<file path="config.mk">
export PLATFORM = asap7
export DESIGN_NAME = tx_block_gearbox
export DESIGN_NICKNAME = d
export VERILOG_FILES = /design/src/rtl/phy_tx_pkg.sv /design/src/rtl/tx_bit_accumulator.sv /design/src/rtl/tx_block_gearbox.sv
export SDC_FILE = /design/constraint.sdc
export NUM_CORES = 1
export LEC_CHECK = 0
export ABC_AREA = 1
export CORE_ASPECT_RATIO = 1.5
export CORE_MARGIN = 1
export CORE_UTILIZATION = 29
export CORNER = BC
export CTS_CLUSTER_SIZE = 16
export DETAILED_ROUTE_END_ITERATION = 10
export DONT_BUFFER_PORTS = 1
export GPL_TIMING_DRIVEN = 0
export SETUP_SLACK_MARGIN = 40.0
export SYNTH_ARGS = -nofsm -noshare
export SYNTH_HDL_FRONTEND = slang
export SYNTH_SLANG_ARGS = --single-unit
</file>
<file path="constraint.sdc">
# times in ps, capacitances in fF
create_clock -name CLK -period 304 [get_ports CLK]
set_input_delay 30.4 -clock CLK [delete_from_list [all_inputs] [get_ports CLK]]
set_output_delay 30.4 -clock CLK [all_outputs]
set_load 3 [all_outputs]
</file>
<file path="src/rtl/phy_tx_pkg.sv">
// rtl/phy_tx_pkg.sv - shared 128b/130b framing constants for the PHY TX/RX lane logic
// Contents: symbol/header/block sizes, accumulator sizing, legal sync header codes
// and a helper that classifies a sync header as legal.
package phy_tx_pkg;

  localparam int SYMBOL_WIDTH  = 8;
  localparam int SYNC_WIDTH    = 2;
  localparam int BLOCK_SYMBOLS = 16;
  localparam int ACC_WIDTH     = 24;
  localparam int FILL_WIDTH    = 5;
  localparam int CNT_WIDTH     = $clog2(BLOCK_SYMBOLS);

  localparam logic [SYNC_WIDTH-1:0] SYNC_DATA = 2'b10;
  localparam logic [SYNC_WIDTH-1:0] SYNC_OS   = 2'b01;

  function automatic logic sync_hdr_legal(input logic [SYNC_WIDTH-1:0] hdr);
    return (hdr == SYNC_DATA) || (hdr == SYNC_OS);
  endfunction

endpackage

</file>
<file path="src/rtl/tx_bit_accumulator.sv">
// rtl/tx_bit_accumulator.sv - LSB-first bit accumulator packing symbols (+ sync header) into 8-bit words
// Ports: clk, rst_n (async, active-low), soft_rst (sync clear), accept (append this cycle),
//        insert_hdr (prepend sync_hdr ahead of symbol), sync_hdr, symbol,
//        data/valid (registered output word), fill_next (fill level after this edge).
module tx_bit_accumulator
  import phy_tx_pkg::*;
(
  input  logic                    clk,
  input  logic                    rst_n,
  input  logic                    soft_rst,
  input  logic                    accept,
  input  logic                    insert_hdr,
  input  logic [SYNC_WIDTH-1:0]   sync_hdr,
  input  logic [SYMBOL_WIDTH-1:0] symbol,
  output logic [SYMBOL_WIDTH-1:0] data,
  output logic                    valid,
  output logic [FILL_WIDTH-1:0]   fill_next
);

  logic [ACC_WIDTH-1:0]  acc_q, acc_d, base_acc, app_bits;
  logic [FILL_WIDTH-1:0] fill_q, fill_d, base_fill, app_len;
  logic                  emit, valid_q;

  always_comb begin
    emit      = (fill_q >= FILL_WIDTH'(SYMBOL_WIDTH));
    // Drain first, then append behind whatever is left; bits above fill_q are always zero.
    base_acc  = emit ? (acc_q >> SYMBOL_WIDTH) : acc_q;
    base_fill = emit ? (fill_q - FILL_WIDTH'(SYMBOL_WIDTH)) : fill_q;
    // Header sits in the low bits so it leaves the lane before the symbol.
    app_bits  = insert_hdr ? {{(ACC_WIDTH-SYMBOL_WIDTH-SYNC_WIDTH){1'b0}}, symbol, sync_hdr}
                           : {{(ACC_WIDTH-SYMBOL_WIDTH){1'b0}}, symbol};
    app_len   = insert_hdr ? FILL_WIDTH'(SYMBOL_WIDTH + SYNC_WIDTH) : FILL_WIDTH'(SYMBOL_WIDTH);
    acc_d     = base_acc;
    fill_d    = base_fill;
    if (accept) begin
      acc_d  = base_acc | (app_bits << base_fill);
      fill_d = base_fill + app_len;
    end
  end

  always_ff @(posedge clk or negedge rst_n) begin
    if (!rst_n) begin
      acc_q   <= '0;
      fill_q  <= '0;
      valid_q <= 1'b0;
    end else if (soft_rst) begin
      acc_q   <= '0;
      fill_q  <= '0;
      valid_q <= 1'b0;
    end else begin
      acc_q   <= acc_d;
      fill_q  <= fill_d;
      // Registered copy of next cycle's emit so o_Valid comes straight from a flop.
      valid_q <= (fill_d >= FILL_WIDTH'(SYMBOL_WIDTH));
    end
  end

  assign data      = acc_q[SYMBOL_WIDTH-1:0];
  assign valid     = valid_q;
  assign fill_next = fill_d;

endmodule

</file>
<file path="src/rtl/tx_block_gearbox.sv">
// rtl/tx_block_gearbox.sv - per-lane 128b/130b TX gearbox: sync header insertion and 8-bit word packing
// Ports: CLK, RST_L (async, active-low), i_GEN (1=Gen3, 0=Gen1/2 pass-through), i_Soft_RST (sync clear),
//        i_Valid/i_Symbol/i_Start_Block/i_Sync_Header (symbol stream in, bit 0 first),
//        o_Data/o_Valid (word stream out, bit 0 first), o_Back_Pressure (symbol not accepted),
//        o_Error (one-cycle framing error pulse).
module tx_block_gearbox
  import phy_tx_pkg::*;
(
  input  logic                    CLK,
  input  logic                    RST_L,
  input  logic                    i_GEN,
  input  logic                    i_Soft_RST,
  input  logic                    i_Valid,
  input  logic [SYMBOL_WIDTH-1:0] i_Symbol,
  input  logic                    i_Start_Block,
  input  logic [SYNC_WIDTH-1:0]   i_Sync_Header,
  output logic [SYMBOL_WIDTH-1:0] o_Data,
  output logic                    o_Valid,
  output logic                    o_Back_Pressure,
  output logic                    o_Error
);

  logic                  bp_q, err_q, accept, start, err_d;
  logic [CNT_WIDTH-1:0]  sym_cnt, cnt_d;
  logic [FILL_WIDTH-1:0] fill_next;

  always_comb begin
    accept = i_Valid & ~bp_q;
    start  = i_GEN & i_Start_Block;
    err_d  = 1'b0;
    cnt_d  = sym_cnt;
    if (i_GEN && accept) begin
      // Start-block off the boundary, or a boundary without start-block, or an illegal header.
      err_d = (start ^ (sym_cnt == '0)) | (start & ~sync_hdr_legal(i_Sync_Header));
      // A start-block always realigns the count so the next symbol is index 1.
      cnt_d = start ? CNT_WIDTH'(1) : sym_cnt + CNT_WIDTH'(1);
    end
  end

  always_ff @(posedge CLK or negedge RST_L) begin
    if (!RST_L) begin
      sym_cnt <= '0;
      bp_q    <= 1'b0;
      err_q   <= 1'b0;
    end else if (i_Soft_RST) begin
      sym_cnt <= '0;
      bp_q    <= 1'b0;
      err_q   <= 1'b0;
    end else begin
      sym_cnt <= cnt_d;
      // Evaluated on the next fill so back-pressure is a pure flop output.
      bp_q    <= i_GEN & (fill_next >= FILL_WIDTH'(2 * SYMBOL_WIDTH));
      err_q   <= err_d;
    end
  end

  tx_bit_accumulator u_acc (
    .clk       (CLK),
    .rst_n     (RST_L),
    .soft_rst  (i_Soft_RST),
    .accept    (accept),
    .insert_hdr(start),
    .sync_hdr  (i_Sync_Header),
    .symbol    (i_Symbol),
    .data      (o_Data),
    .valid     (o_Valid),
    .fill_next (fill_next)
  );

  assign o_Back_Pressure = bp_q;
  assign o_Error         = err_q;

endmodule

</file>
Word-level counts from Yosys, hierarchy flattened
Cells that the tools add are included.

operators by class
  add/sub/neg operators = 3
  order comparisons = 3
  eq/ne operators = 2
  shifts and indexed selects = 1
  multiplexer cells = 15
  bitwise operators = 9
  reductions and logical operators = 4

operators with widths
  cell                                                               number
  2-to-1 mux 24 bit                                                  3
  bitwise OR 24 bit                                                  1
  << shifter 24 x 5 -> 24 bit                                        1
  2-to-1 mux 5 bit                                                   3
  2-to-1 mux 4 bit                                                   3
  greater-or-equal comparator 5 x 4 -> 1 bit, second input constant  2
  2-to-1 mux 10 bit                                                  1
  adder 5 bit                                                        1
  greater-or-equal comparator 5 bit, second input constant           1
  subtractor 5 x 4 -> 5 bit, second input constant                   1
  adder 4 x 1 -> 4 bit, second input constant                        1
  AND 1 bit                                                          4
  logical NOT 4 bit                                                  1
  2-to-1 mux 1 bit                                                   4
  == test 2 x 1 -> 1 bit, second input constant                      1
  == test 2 bit, second input constant                               1
  2-to-1 mux 2 bit                                                   1
  inverter 1 bit                                                     2
  nonzero test 2 bit                                                 1
  logical AND 1 bit                                                  1
  logical OR 1 bit                                                   1
  bitwise OR 1 bit                                                   1
  bitwise XOR 1 bit                                                  1

storage, ports and cells
  register bits after elaboration = 36
  output and inout port bits = 11
  logic and storage cells = 43

Longest topological paths before layout
Gate-level depths: netlist (run 1).

  depth in word-level cells = 7
  depth in mapped cells = 9
  gate-level depth less buffers = 7

Cells and area by module
Synthesis (run 1) repeated with hierarchy kept, for this count alone.

second synthesis, totals
  cell total of the unflattened synthesis = 334
  area total of the unflattened synthesis = 42.778 µm²

by module, submodules not included
  module              instances  cells each  area each (µm²)
  tx_bit_accumulator  1          282         35.692
  tx_block_gearbox    1          52          7.086

Least setup slack after synthesis (run 1)
No wires, ideal clock.

  path type = register to register
  start point = reg u_acc.fill_q[3]
  end point = reg u_acc.acc_q[8]
  arrival = 155.8 ps
  data required time = 288.6 ps
  slack = 132.7 ps
  stages on the path, launching flop included = 9
  buffers on the path = 1
  period minus slack after synthesis = 171.3 ps
  cells stage by stage = DFFASRHQNx1 -> BUFx3 -> INVx1 -> NAND2x1 -> AND2x2 -> INVx1 -> OAI21x1 -> OAI21x1 -> AOI21x1

between the ends
  longest elaborated chain between the ends = 6

ends and longest elaborated chain
  element                                                                                  line                                                source
  start: declaration                                                                       tx_bit_accumulator.sv:21                            logic [FILL_WIDTH-1:0] fill_q, fill_d, base_fill, app_len;
  start signal: assignment                                                                 tx_bit_accumulator.sv:52                            fill_q <= fill_d;
  subtractor 5 x 4 -> 5 bit or greater-or-equal comparator 5 x 4 -> 1 bit (tied branches)  tx_bit_accumulator.sv:28, tx_bit_accumulator.sv:25
  2-to-1 mux 5 bit                                                                         tx_bit_accumulator.sv:28                            base_fill = emit ? (fill_q - FILL_WIDTH'(SYMBOL_WIDTH)) : fill_q;
  << shifter 24 x 5 -> 24 bit                                                              tx_bit_accumulator.sv:36                            acc_d = base_acc | (app_bits << base_fill);
  bitwise OR 24 bit                                                                        tx_bit_accumulator.sv:36
  2-to-1 mux 24 bit (*)                                                                    tx_bit_accumulator.sv:35                            if (accept) begin
  2-to-1 mux 24 bit (*)                                                                    tx_bit_accumulator.sv:46                            end else if (soft_rst) begin
  end signal: assignment                                                                   tx_bit_accumulator.sv:43                            acc_q <= '0;
  end signal: assignment                                                                   tx_bit_accumulator.sv:47                            acc_q <= '0;
  end signal: assignment                                                                   tx_bit_accumulator.sv:51                            acc_q <= acc_d;
  end: declaration                                                                         tx_bit_accumulator.sv:20                            logic [ACC_WIDTH-1:0] acc_q, acc_d, base_acc, app_bits;

Mark *: on every way between the ends. The rest lies on a longest branch, timed or not.
A chain may end at the register's enable or synchronous reset.

Worst setup path after layout (run 1)
  start point = reg u_acc.fill_q[4]
  end point = reg u_acc.acc_q[13]

Same word-level chain as after synthesis.

==> results of run 1 <==
-- path summary, 6_finish.rpt --
check	startpoint	endpoint	slack (ps)	cells past startpoint
worst max-delay path	u_acc.fill_q[4]$_DFF_PN0_	u_acc.acc_q[13]$_DFF_PN0_	114	6
worst min-delay path	i_Soft_RST	u_acc.acc_q[0]$_DFF_PN0_	2	2
worst max register to register	u_acc.fill_q[4]$_DFF_PN0_	u_acc.acc_q[13]$_DFF_PN0_	114	6
worst min register to register	sym_cnt[1]$_DFFE_PN0P_	sym_cnt[1]$_DFFE_PN0P_	42	1
max in group asynchronous	RST_L	u_acc.acc_q[21]$_DFF_PN0_	269	1
min in group asynchronous	RST_L	sym_cnt[3]$_DFFE_PN0P_	4	1
-- cell families after synthesis --
group           after synthesis
buf+inv                      72
other cells                   1
simple gates                 96
compound gates              121
flops                        35
-- cells in the final DEF (no fill, tap or decap), types with 2 or more instances in the layout --
cell          n
AND3x1       22
INVx1        42
TIEHIx1      35
INVx3         2
NOR2x2        2
NOR2x1       13
AND2x2       11
NAND2x2       2
BUFx4         5
OA21x2        4
AO21x1       23
NAND2x1      30
AOI22x1       9
BUFx6f        3
BUFx2        26
OAI21x1      34
OA211x2       2
BUFx3         4
DFFASRHQNx1  35
AOI21x1      47
NAND3x1      10
-- stage by stage --
step / total power [mW] / hold slack, ps / instance area, um^2 / setup WS [ps] / cells
6_report: 0.348 / 1.61 / 46.5 / 114 / 477
5_1_grt: 0.362 / 1.31 / 46.5 / 110 / 477
3_5_place_dp: 0.238 / 14.3 / 45.4 / 119 / 465
2_1_floorplan: 0.229 / 13.5 / 42.4 / 133 / 359
4_1_cts: 0.351 / 0.270 / 46.4 / 116 / 476
3_3_place_gp: 0.238 / 14.5 / 45.4 / 120 / 465
-- area by class of cell --
| cell class | instances | area (um^2) |
|---|---|---|
| Clock inverter | 2 | 0.146 |
| Tie cell | 35 | 1.53 |
| Tap cell | 106 | 3.09 |
| Inverter | 43 | 1.90 |
| Sequential cell | 35 | 13.3 |
| Fill cell | 685 | 91.9 |
| Clock buffer | 6 | 0.583 |
| Buffer | 29 | 2.43 |
| Multi-Input combinational cell | 217 | 23.2 |
| Timing Repair Buffer | 4 | 0.292 |
-- layer usage --
metal	part of all wire	routed length, um
M3	0.56	458
M5	0.028	23
M6	0	0
M2	0.33	272
M7	0	0
M4	0.070	57
-- timing repair --
action                                  4_1_cts  5_1_grt
endpoints found under the setup margin        0        0
hold endpoints to repair                     37        1
hold buffers                                  3        1
-- flip-flops by register name, indices dropped and copies added, names as in the netlist --
signal / count
o_Back_Pressure: 1
o_Error: 1
sym_cnt: 4
u_acc.acc_q: 24
u_acc.fill_q: 4
u_acc.valid: 1
-- critical path: stages, from the launching register on --
cell	delay (ps)
DFFASRHQNx1	48
BUFx2	28
AND2x2	23
INVx1	15
BUFx2	27
AO21x1	21
AOI21x1	8
-- where the power goes --
group	switching, mW	internal [mW]	total, mW
clock	0.0620	0.0470	0.109
sequential	0.00502	0.118	0.123
combinational	0.0727	0.0433	0.116
==> metrics.csv, run 1 <==
metric,value,unit
grt_use_m2,0.0997,
rows,53,
htreeDepth,2,
post_cts_resized,0,
finalHoldViolCount,0,
slew_violations,0,
numCtsBuffers,5,
final_antenna_net_count,0,
yosys.area_share.simple,0.234,
portBuffers,0,
cts_sinks,35,
diodes,0,
synth-seq-cells,35,
wl_per_cell,1.70,um
ys.flop_type,DFFASRHQNx1,
final.setup_skew,2.36,ps
drt_iter0_drc,50,
top_usage_layer,M3,
m3_usage,0.121,
status,finished clean,
fmax,5270,MHz
cts_root_buffer,BUFx4,
yosysWarnings,1,
synth_top_area_cell,DFFASRHQNx1,
drc_errors,0,
period_share,0.625,
die_x,11.7,um
post_cts.repair.setup_buffers,0,
dpl.hpwl,668,um
grt_max_degree,36,
powerDensity,7500,nW/um^2
netlist.area_leader.share,0.325,
yosysUniqueCellTypes,29,
clock_latency,42,ps
synthAdderAreaFrac,0,
grt_first_pass_wirelength,1320,um
path_class,register to register,
startpoint_type,register,
start_util,0.295,
dieArea,193,um^2
setup-tns-final,0,ps
synth_compound_area_frac,0.334,
synth_xor_area_frac,0,
viasPerCell,5.97,
grt_pass1_vias,2707,
area_growth,13.7,%
syn_inst,325,
final_core_util,0.336,
ys_async_sr_fraction,1.00,
max_cap_violations,0,
endpoint_kind,register,
synthTopCellsByCount,"47 x AOI21x1, 42 x INVx1, 35 x DFFASRHQNx1",
grt.m4_usage,0.0160,
dr.pass1.iters,4,
routed_wl,812,um
cp.arrival,217,ps
yosysSeqAreaShare,0.325,
pin_count,27,
netlist_area,40.9,um^2
gp_congestion,0.526,
num-nets-final,386,
synth_most_common_cell,AOI21x1,
cts_tree,done,
vias,2848,
die_height,16.5,um
post-route-min-period,190,ps
required,331,ps
coreArea,138,um^2
cp_max_fo,10,
synth_comb_area_leader,compound AO/OA/AOI/OAI gates,
path_clk_slew,17,ps
worstMarginPinSlew,122,ps
gr-usage-all-layers,0.0528,
grt_setup_unrepaired,no,
hp-class,input pin to register,
p_leak,22.6,nW
drive_gt1_frac,0.181,
avgSynthCellArea,0.126,um^2
ir_drop,2.48,mV
setup_violations,0,
clock_tree.buffer_depth,2,
max_slew_margin,0.618,
synth_area_leaders,"DFFASRHQNx1 32%, AOI21x1 13%, OAI21x1 9.7%, NAND2x1 6.4%, AO21x1 4.9%",
grt-ovfl-total,0,
Power figures use the tool's default switching activity.
==> run 2, diff against run 1 <==
clock period = 160 ps   (was 304 ps; I/O delays follow)
==> metrics.csv, run 2 (same netlist as run 1, synthesis figures left out) <==
metric,value,unit,change
cts_tree,done,,unchanged
wl_per_cell,1.74,um,was 1.70 um
slew_violations,0,,unchanged
max_slew_margin,0.599,,was 0.618
grt_first_pass_wirelength,1460,um,was 1320 um
dieArea,193,um^2,unchanged
area_growth,26.2,%,was 13.7%
startpoint_type,register,,unchanged
holdWs,0.183,ps,was 1.61 ps
die_height,16.5,um,unchanged
cp_slowest_cell,DFFASRHQNx1,,unchanged
post-route-min-period,161,ps,was 190 ps
grt_pass1_vias,2959,,"was 2,707"
drt_iter0_drc,30,,was 50
vias,3012,,"was 2,848"
path_delay_family,simple AND/OR/NAND/NOR gates,,was buffers and inverters
max_cap_violations,0,,unchanged
worstReg2RegEnd,o_Back_Pressure$_DFF_PN0_,,was u_acc.acc_q[13]$_DFF_PN0_
cp_max_fo,5,,was 10
cts_root_buffer,BUFx4,,unchanged
die_x,11.7,um,unchanged
largest_reg_flops,24,,unchanged
grt_max_degree,36,,unchanged
start_util,0.295,,unchanged
num-nets-final,420,,was 386
reg2regPathDepth,7,,was 6
grt-ovfl-total,0,,unchanged
dpl.hpwl,688,um,was 668 um
diodes,0,,unchanged
powerDensity,14400,nW/um^2,was 7500 nW/um^2
final_common_cell,AOI21x1,,unchanged
dpl_worst_slack,-7.91,ps,was 119 ps
path_clk_slew,18,ps,was 17 ps
ir_drop,4.10,mV,was 2.48 mV
dr.pass1.iters,2,,was 4
viasPerCell,5.89,,was 5.97
startpoint,u_acc.fill_q[1]$_DFF_PN0_,,was u_acc.fill_q[4]$_DFF_PN0_
rows,53,,unchanged
cts_sinks,35,,unchanged
path_cells,BUFx6f > NOR2x2 > NAND2x2 > OR2x2 > AO21x2 > NOR2x2 > AND2x4,,was BUFx2 > AND2x2 > INVx1 > BUFx2 > AO21x1 > AOI21x1
drc_errors,0,,unchanged
cp_common_cell,NOR2x2,,was BUFx2
coreArea,138,um^2,unchanged
gr-usage-all-layers,0.0584,,was 0.0528
setup_violations,3,,was 0
top_regs,"u_acc.acc_q (24), sym_cnt (4), u_acc.fill_q (4)",,unchanged
pin_count,27,,unchanged
cp.arrival,192,ps,was 217 ps
r2r_slack,-1,ps,was 114 ps
path_buf_inv,1,,was 3
htreeDepth,2,,unchanged
violations,setup timing,,
final_antenna_net_count,0,,unchanged
required,191,ps,was 331 ps
worstMarginPinSlew,128,ps,was 122 ps
p_leak,29.1,nW,was 22.6 nW
endpoint_kind,register,,unchanged
regMostFlops,u_acc.acc_q,,unchanged
grt_setup_unrepaired,yes,,was no
routed_wl,887,um,was 812 um
finalNonFillerCells,511,,was 477
fmax,6210,MHz,was 5270 MHz
layout_setup_ws,-1.01,ps,was 114 ps
r2r-start,u_acc.fill_q[1]$_DFF_PN0_,,was u_acc.fill_q[4]$_DFF_PN0_
clock_latency,42,ps,about the same
drive_gt1_frac,0.301,,was 0.181
portBuffers,0,,unchanged
numCtsBuffers,5,,unchanged
cp_slowest_stage_delay,44,ps,was 48 ps
period_share,1.01,,was 0.625
gp_congestion,0.524,,was 0.526
status,"finished, violations left",,was finished clean
path_class,register to register,,unchanged
final.setup_skew,2.82,ps,was 2.36 ps
hp-class,input pin to async pin,,was input pin to register
finalHoldViolCount,0,,unchanged
clock_tree.buffer_depth,2,,unchanged
mostFrequentLayoutCells,"47 x AOI21x1, 35 x BUFx3, 35 x DFFASRHQNx1, 35 x TIEHIx1, 34 x OAI21x1",,"was 47 x AOI21x1, 42 x INVx1, 35 x DFFASRHQNx1, 35 x TIEHIx1, 34 x OAI21x1"
dp_cells,465,,unchanged
==> run 2: cell count changes in the layout (fill, tap and decap cells not counted), sizes merged <==
cell,previous run,this run
BUF,39,74
INV,45,44
==> run 2: worst max path at each step <==
stage | to | slack, ps | cells past startpoint
floorplan | o_Back_Pressure$_DFF_PN0_ | 5 | 7
global placement | u_acc.acc_q[18]$_DFF_PN0_ | -7 | 7
detailed placement | u_acc.acc_q[17]$_DFF_PN0_ | -8 | 7
CTS | o_Back_Pressure$_DFF_PN0_ | -2 | 7
global route | u_acc.fill_q[3]$_DFF_PN0_ | -6 | 7
finish | o_Back_Pressure$_DFF_PN0_ | -1 | 7
==> run 2: metrics by stage <==
step	TNS, ps	utilization	instance area [um^2]	total power [mW]
2_1_floorplan	0	-	43.0	0.440
3_3_place_gp	-85.5	0.333	46.1	0.457
3_5_place_dp	-102	0.333	46.1	0.459
4_1_cts	-4.02	0.370	51.2	0.745
5_1_grt	-61.1	0.373	51.6	0.771
6_report	-2.49	0.373	51.6	0.744
==> run 2: repair_timing <==
| item | in CTS | in global routing |
|---|---|---|
| gates resized for setup | 41 | 3 |
| setup buffers | 21 | 3 |
| hold endpoints to repair | 46 | 1 |
| setup endpoints to repair | 44 | 45 |
| pin swaps | 16 | 17 |
| cloned | 2 | 0 |
| hold buffers | 11 | 1 |
==> run 2: routing by layer <==
layer	global-route usage	wire length (um)
M4	0.0139	49
M6	0	0
M7	0	0
M2	0.108	288
M3	0.139	520
M5	0.0190	29
==> run 2: final cells by class <==
type | instances | area, um^2
Fill cell | 685 | 86.8
Multi-Input combinational cell | 217 | 24.1
Sequential cell | 35 | 13.3
Timing Repair Buffer | 38 | 3.38
Buffer | 29 | 3.12
Tap cell | 106 | 3.09
Inverter | 43 | 2.22
Tie cell | 35 | 1.53
Clock buffer | 7 | 0.816
Clock inverter | 1 | 0.0875
==> run 2: power breakdown <==
group,switching (mW),internal (mW)
logic,0.151,0.110
registers,0.00942,0.225
clock network,0.120,0.129
==> run 3, diff against run 2 <==
CORE_UTILIZATION = 58   (was 29)
PLACE_DENSITY = 0.79   (was unset)
==> metrics.csv, run 3 (same netlist as run 1, synthesis figures left out) <==
metric,value,unit,change
status,"finished, violations left",,unchanged
violations,setup timing,,unchanged
ir_drop,4.39,mV,was 4.10 mV
slew_violations,0,,unchanged
setup_violations,4,,was 3
p_seq_frac,0.326,,was 0.315
p_total,715,uW,was 744 uW
power_frac_comb,0.365,,was 0.351
grt_pass1_vias,2948,,"was 2,959"
grt_first_pass_wirelength,1400,um,was 1460 um
dr.pass1.iters,4,,was 2
dpl.hpwl,605,um,was 688 um
powerDensity,14000,nW/um^2,"was 14,400 nW/um^2"
cp_slowest_cell,DFFASRHQNx1,,unchanged
drive_gt1_frac,0.297,,was 0.301
mostFrequentLayoutCells,"47 x AOI21x1, 35 x DFFASRHQNx1, 35 x TIEHIx1",,"was 47 x AOI21x1, 35 x BUFx3, 35 x DFFASRHQNx1, 35 x TIEHIx1, 34 x OAI21x1"
grt_use_m2,0.187,,was 0.108
viasPerCell,6.40,,was 5.89
coreArea,68.0,um^2,was 138 um^2
dp_cells,433,,was 465
post-route-min-period,164,ps,was 161 ps
pin_count,27,,unchanged
clock_tree.buffer_depth,2,,unchanged
finalNonFillerCells,475,,was 511
cts_root_buffer,BUFx2,,was BUFx4
m3_usage,0.246,,was 0.139
final_antenna_net_count,0,,unchanged
swShare,0.377,,was 0.376
worstMarginPinSlew,131,ps,was 128 ps
cp_common_cell,BUFx6f,,was NOR2x2
finalHoldViolCount,0,,unchanged
hp-class,input pin to async pin,,unchanged
clock_latency,39,ps,was 42 ps
max_cap_violations,0,,unchanged
cts_tree,done,,unchanged
cp.arrival,190,ps,was 192 ps
startpoint_type,register,,unchanged
portBuffers,0,,unchanged
power.internal,446,uW,was 464 uW
p_sw,269,uW,was 280 uW
grt.m4_usage,0.0249,,was 0.0139
cts_sinks,35,,unchanged
top_regs,"u_acc.acc_q (24), sym_cnt (4), u_acc.fill_q (4)",,unchanged
period_share,1.03,,was 1.01
htreeDepth,2,,unchanged
die_height,12.3,um,was 16.5 um
layout_setup_ws,-4.39,ps,was -1.01 ps
dieArea,109,um^2,was 193 um^2
cp_slowest_stage_delay,45,ps,was 44 ps
regMostFlops,u_acc.acc_q,,unchanged
gp_congestion,0.549,,was 0.524
wl_per_cell,1.81,um,was 1.74 um
rows,37,,was 53
path_class,register to register,,unchanged
p_clk_frac,0.309,,was 0.334
path_clk_slew,24,ps,was 18 ps
drt_iter0_drc,33,,was 30
final_common_cell,AOI21x1,,unchanged
numCtsBuffers,5,,unchanged
routed_wl,860,um,was 887 um
endpoint_kind,register,,unchanged
drc_errors,0,,unchanged
max_slew_margin,0.590,,was 0.599
start_util,0.601,,was 0.295
p_leak,29.5,nW,was 29.1 nW
grt-ovfl-total,0,,unchanged
largest_reg_flops,24,,unchanged
num-nets-final,417,,was 420
required,185,ps,was 191 ps
grt_setup_unrepaired,yes,,unchanged
area_growth,24.5,%,was 26.2%
path_cells,BUFx6f > BUFx6f > OR4x1 > NAND3x1 > NAND2x1 > AOI21x1,,was BUFx6f > NOR2x2 > NAND2x2 > OR2x2 > AO21x2 > NOR2x2 > AND2x4
diodes,0,,unchanged
fmax,6080,MHz,was 6210 MHz
gr-usage-all-layers,0.102,,was 0.0584
vias,3041,,"was 3,012"
grt_max_degree,36,,unchanged
setup-tns-final,-10.7,ps,was -2.49 ps
final.setup_skew,3.63,ps,was 2.82 ps
cp_max_fo,5,,unchanged
die_x,8.85,um,was 11.7 um
top_usage_layer,M3,,unchanged
==> run 3: changes by cell type in the layout (fill, tap and decap cells not counted) <==
cell / previous run / this run
AND3x1: 20 / 18
INVx2: 10 / 8
BUFx3: 35 / 32
BUFx6f: 14 / 17
BUFx12f: 0 / 1
BUFx8: 0 / 1
INVx1: 28 / 29
BUFx4f: 2 / 1
AND3x4: 3 / 5
BUFx4: 5 / 1
==> run 3: area by class of cell <==
| class | instances | area, um^2 |
|---|---|---|
| plain buffers | 29 | 3.28 |
| flip-flops and latches | 35 | 13.3 |
| repair buffers | 35 | 3.35 |
| fillers | 339 | 17.1 |
| clock buffers | 7 | 0.773 |
| tie cells | 35 | 1.53 |
| inverters | 43 | 2.23 |
| well taps | 74 | 2.16 |
| multi-input cells | 217 | 24.3 |
==> run 3: critical path: cells and delay by family, from the launching register on <==
family | cells | cell delay [ps]
buf+inv | 2 | 34
simple gates | 3 | 59
flops | 1 | 45
compound gates | 1 | 10
==> run 3: path summary, 6_finish.rpt <==
kind                                           startpoint                   endpoint  slack (ps)  cells past startpoint
max in group asynchronous                           RST_L      u_acc.valid$_DFF_PN0_         126                      2
worst max register to register  u_acc.fill_q[1]$_DFF_PN0_  u_acc.acc_q[10]$_DFF_PN0_          -4                      6
worst min-delay path                                RST_L  u_acc.acc_q[21]$_DFF_PN0_         0.5                      2
worst max-delay path            u_acc.fill_q[1]$_DFF_PN0_  u_acc.acc_q[10]$_DFF_PN0_          -4                      6
min in group CLK                         i_Sync_Header[1]          o_Error$_DFF_PN0_           2                      3
worst min register to register  u_acc.acc_q[11]$_DFF_PN0_   u_acc.acc_q[3]$_DFF_PN0_          49                      2
==> run 3: stage by stage <==
stage	utilization	hold WS [ps]	setup WS (ps)	instance area [um^2]
final	0.749	0.459	-4.39	50.9
after CTS	0.742	0.663	-1.35	50.4
after global routing	0.749	0.710	-6.30	50.9
after floorplan	-	-0.903	5.41	43.0
after detailed placement	0.664	1.10	-6.45	45.1
after global placement	0.664	0.280	-6.23	45.1
==> run 3: metal layers <==
metal  vias up  routed length, um
M6           0                  0
M7           -                  0
M2        1667                259
M1        1188                  -
M3         167                508
M4          19                 67
M5           0                 24
==> run 3: what timing repair did <==
| action | CTS | global route |
|---|---|---|
| setup endpoints to repair | 44 | 44 |
| cloned | 4 | 1 |
| setup buffers | 20 | 1 |
| hold endpoints to repair | 45 | 3 |
| pin swaps | 23 | 13 |
| hold buffers | 8 | 1 |
| gates resized for setup | 50 | 5 |
==> run 3: power groups by stage <==
| stage | clock (mW) | combinational (mW) | sequential (mW) |
|---|---|---|---|
| floorplan | 0 | 0.201 | 0.239 |
| global placement | 0 | 0.215 | 0.240 |
| detailed placement | 0 | 0.216 | 0.240 |
| CTS | 0.221 | 0.255 | 0.233 |
| global route | 0.229 | 0.271 | 0.235 |
| finish | 0.221 | 0.261 | 0.233 |
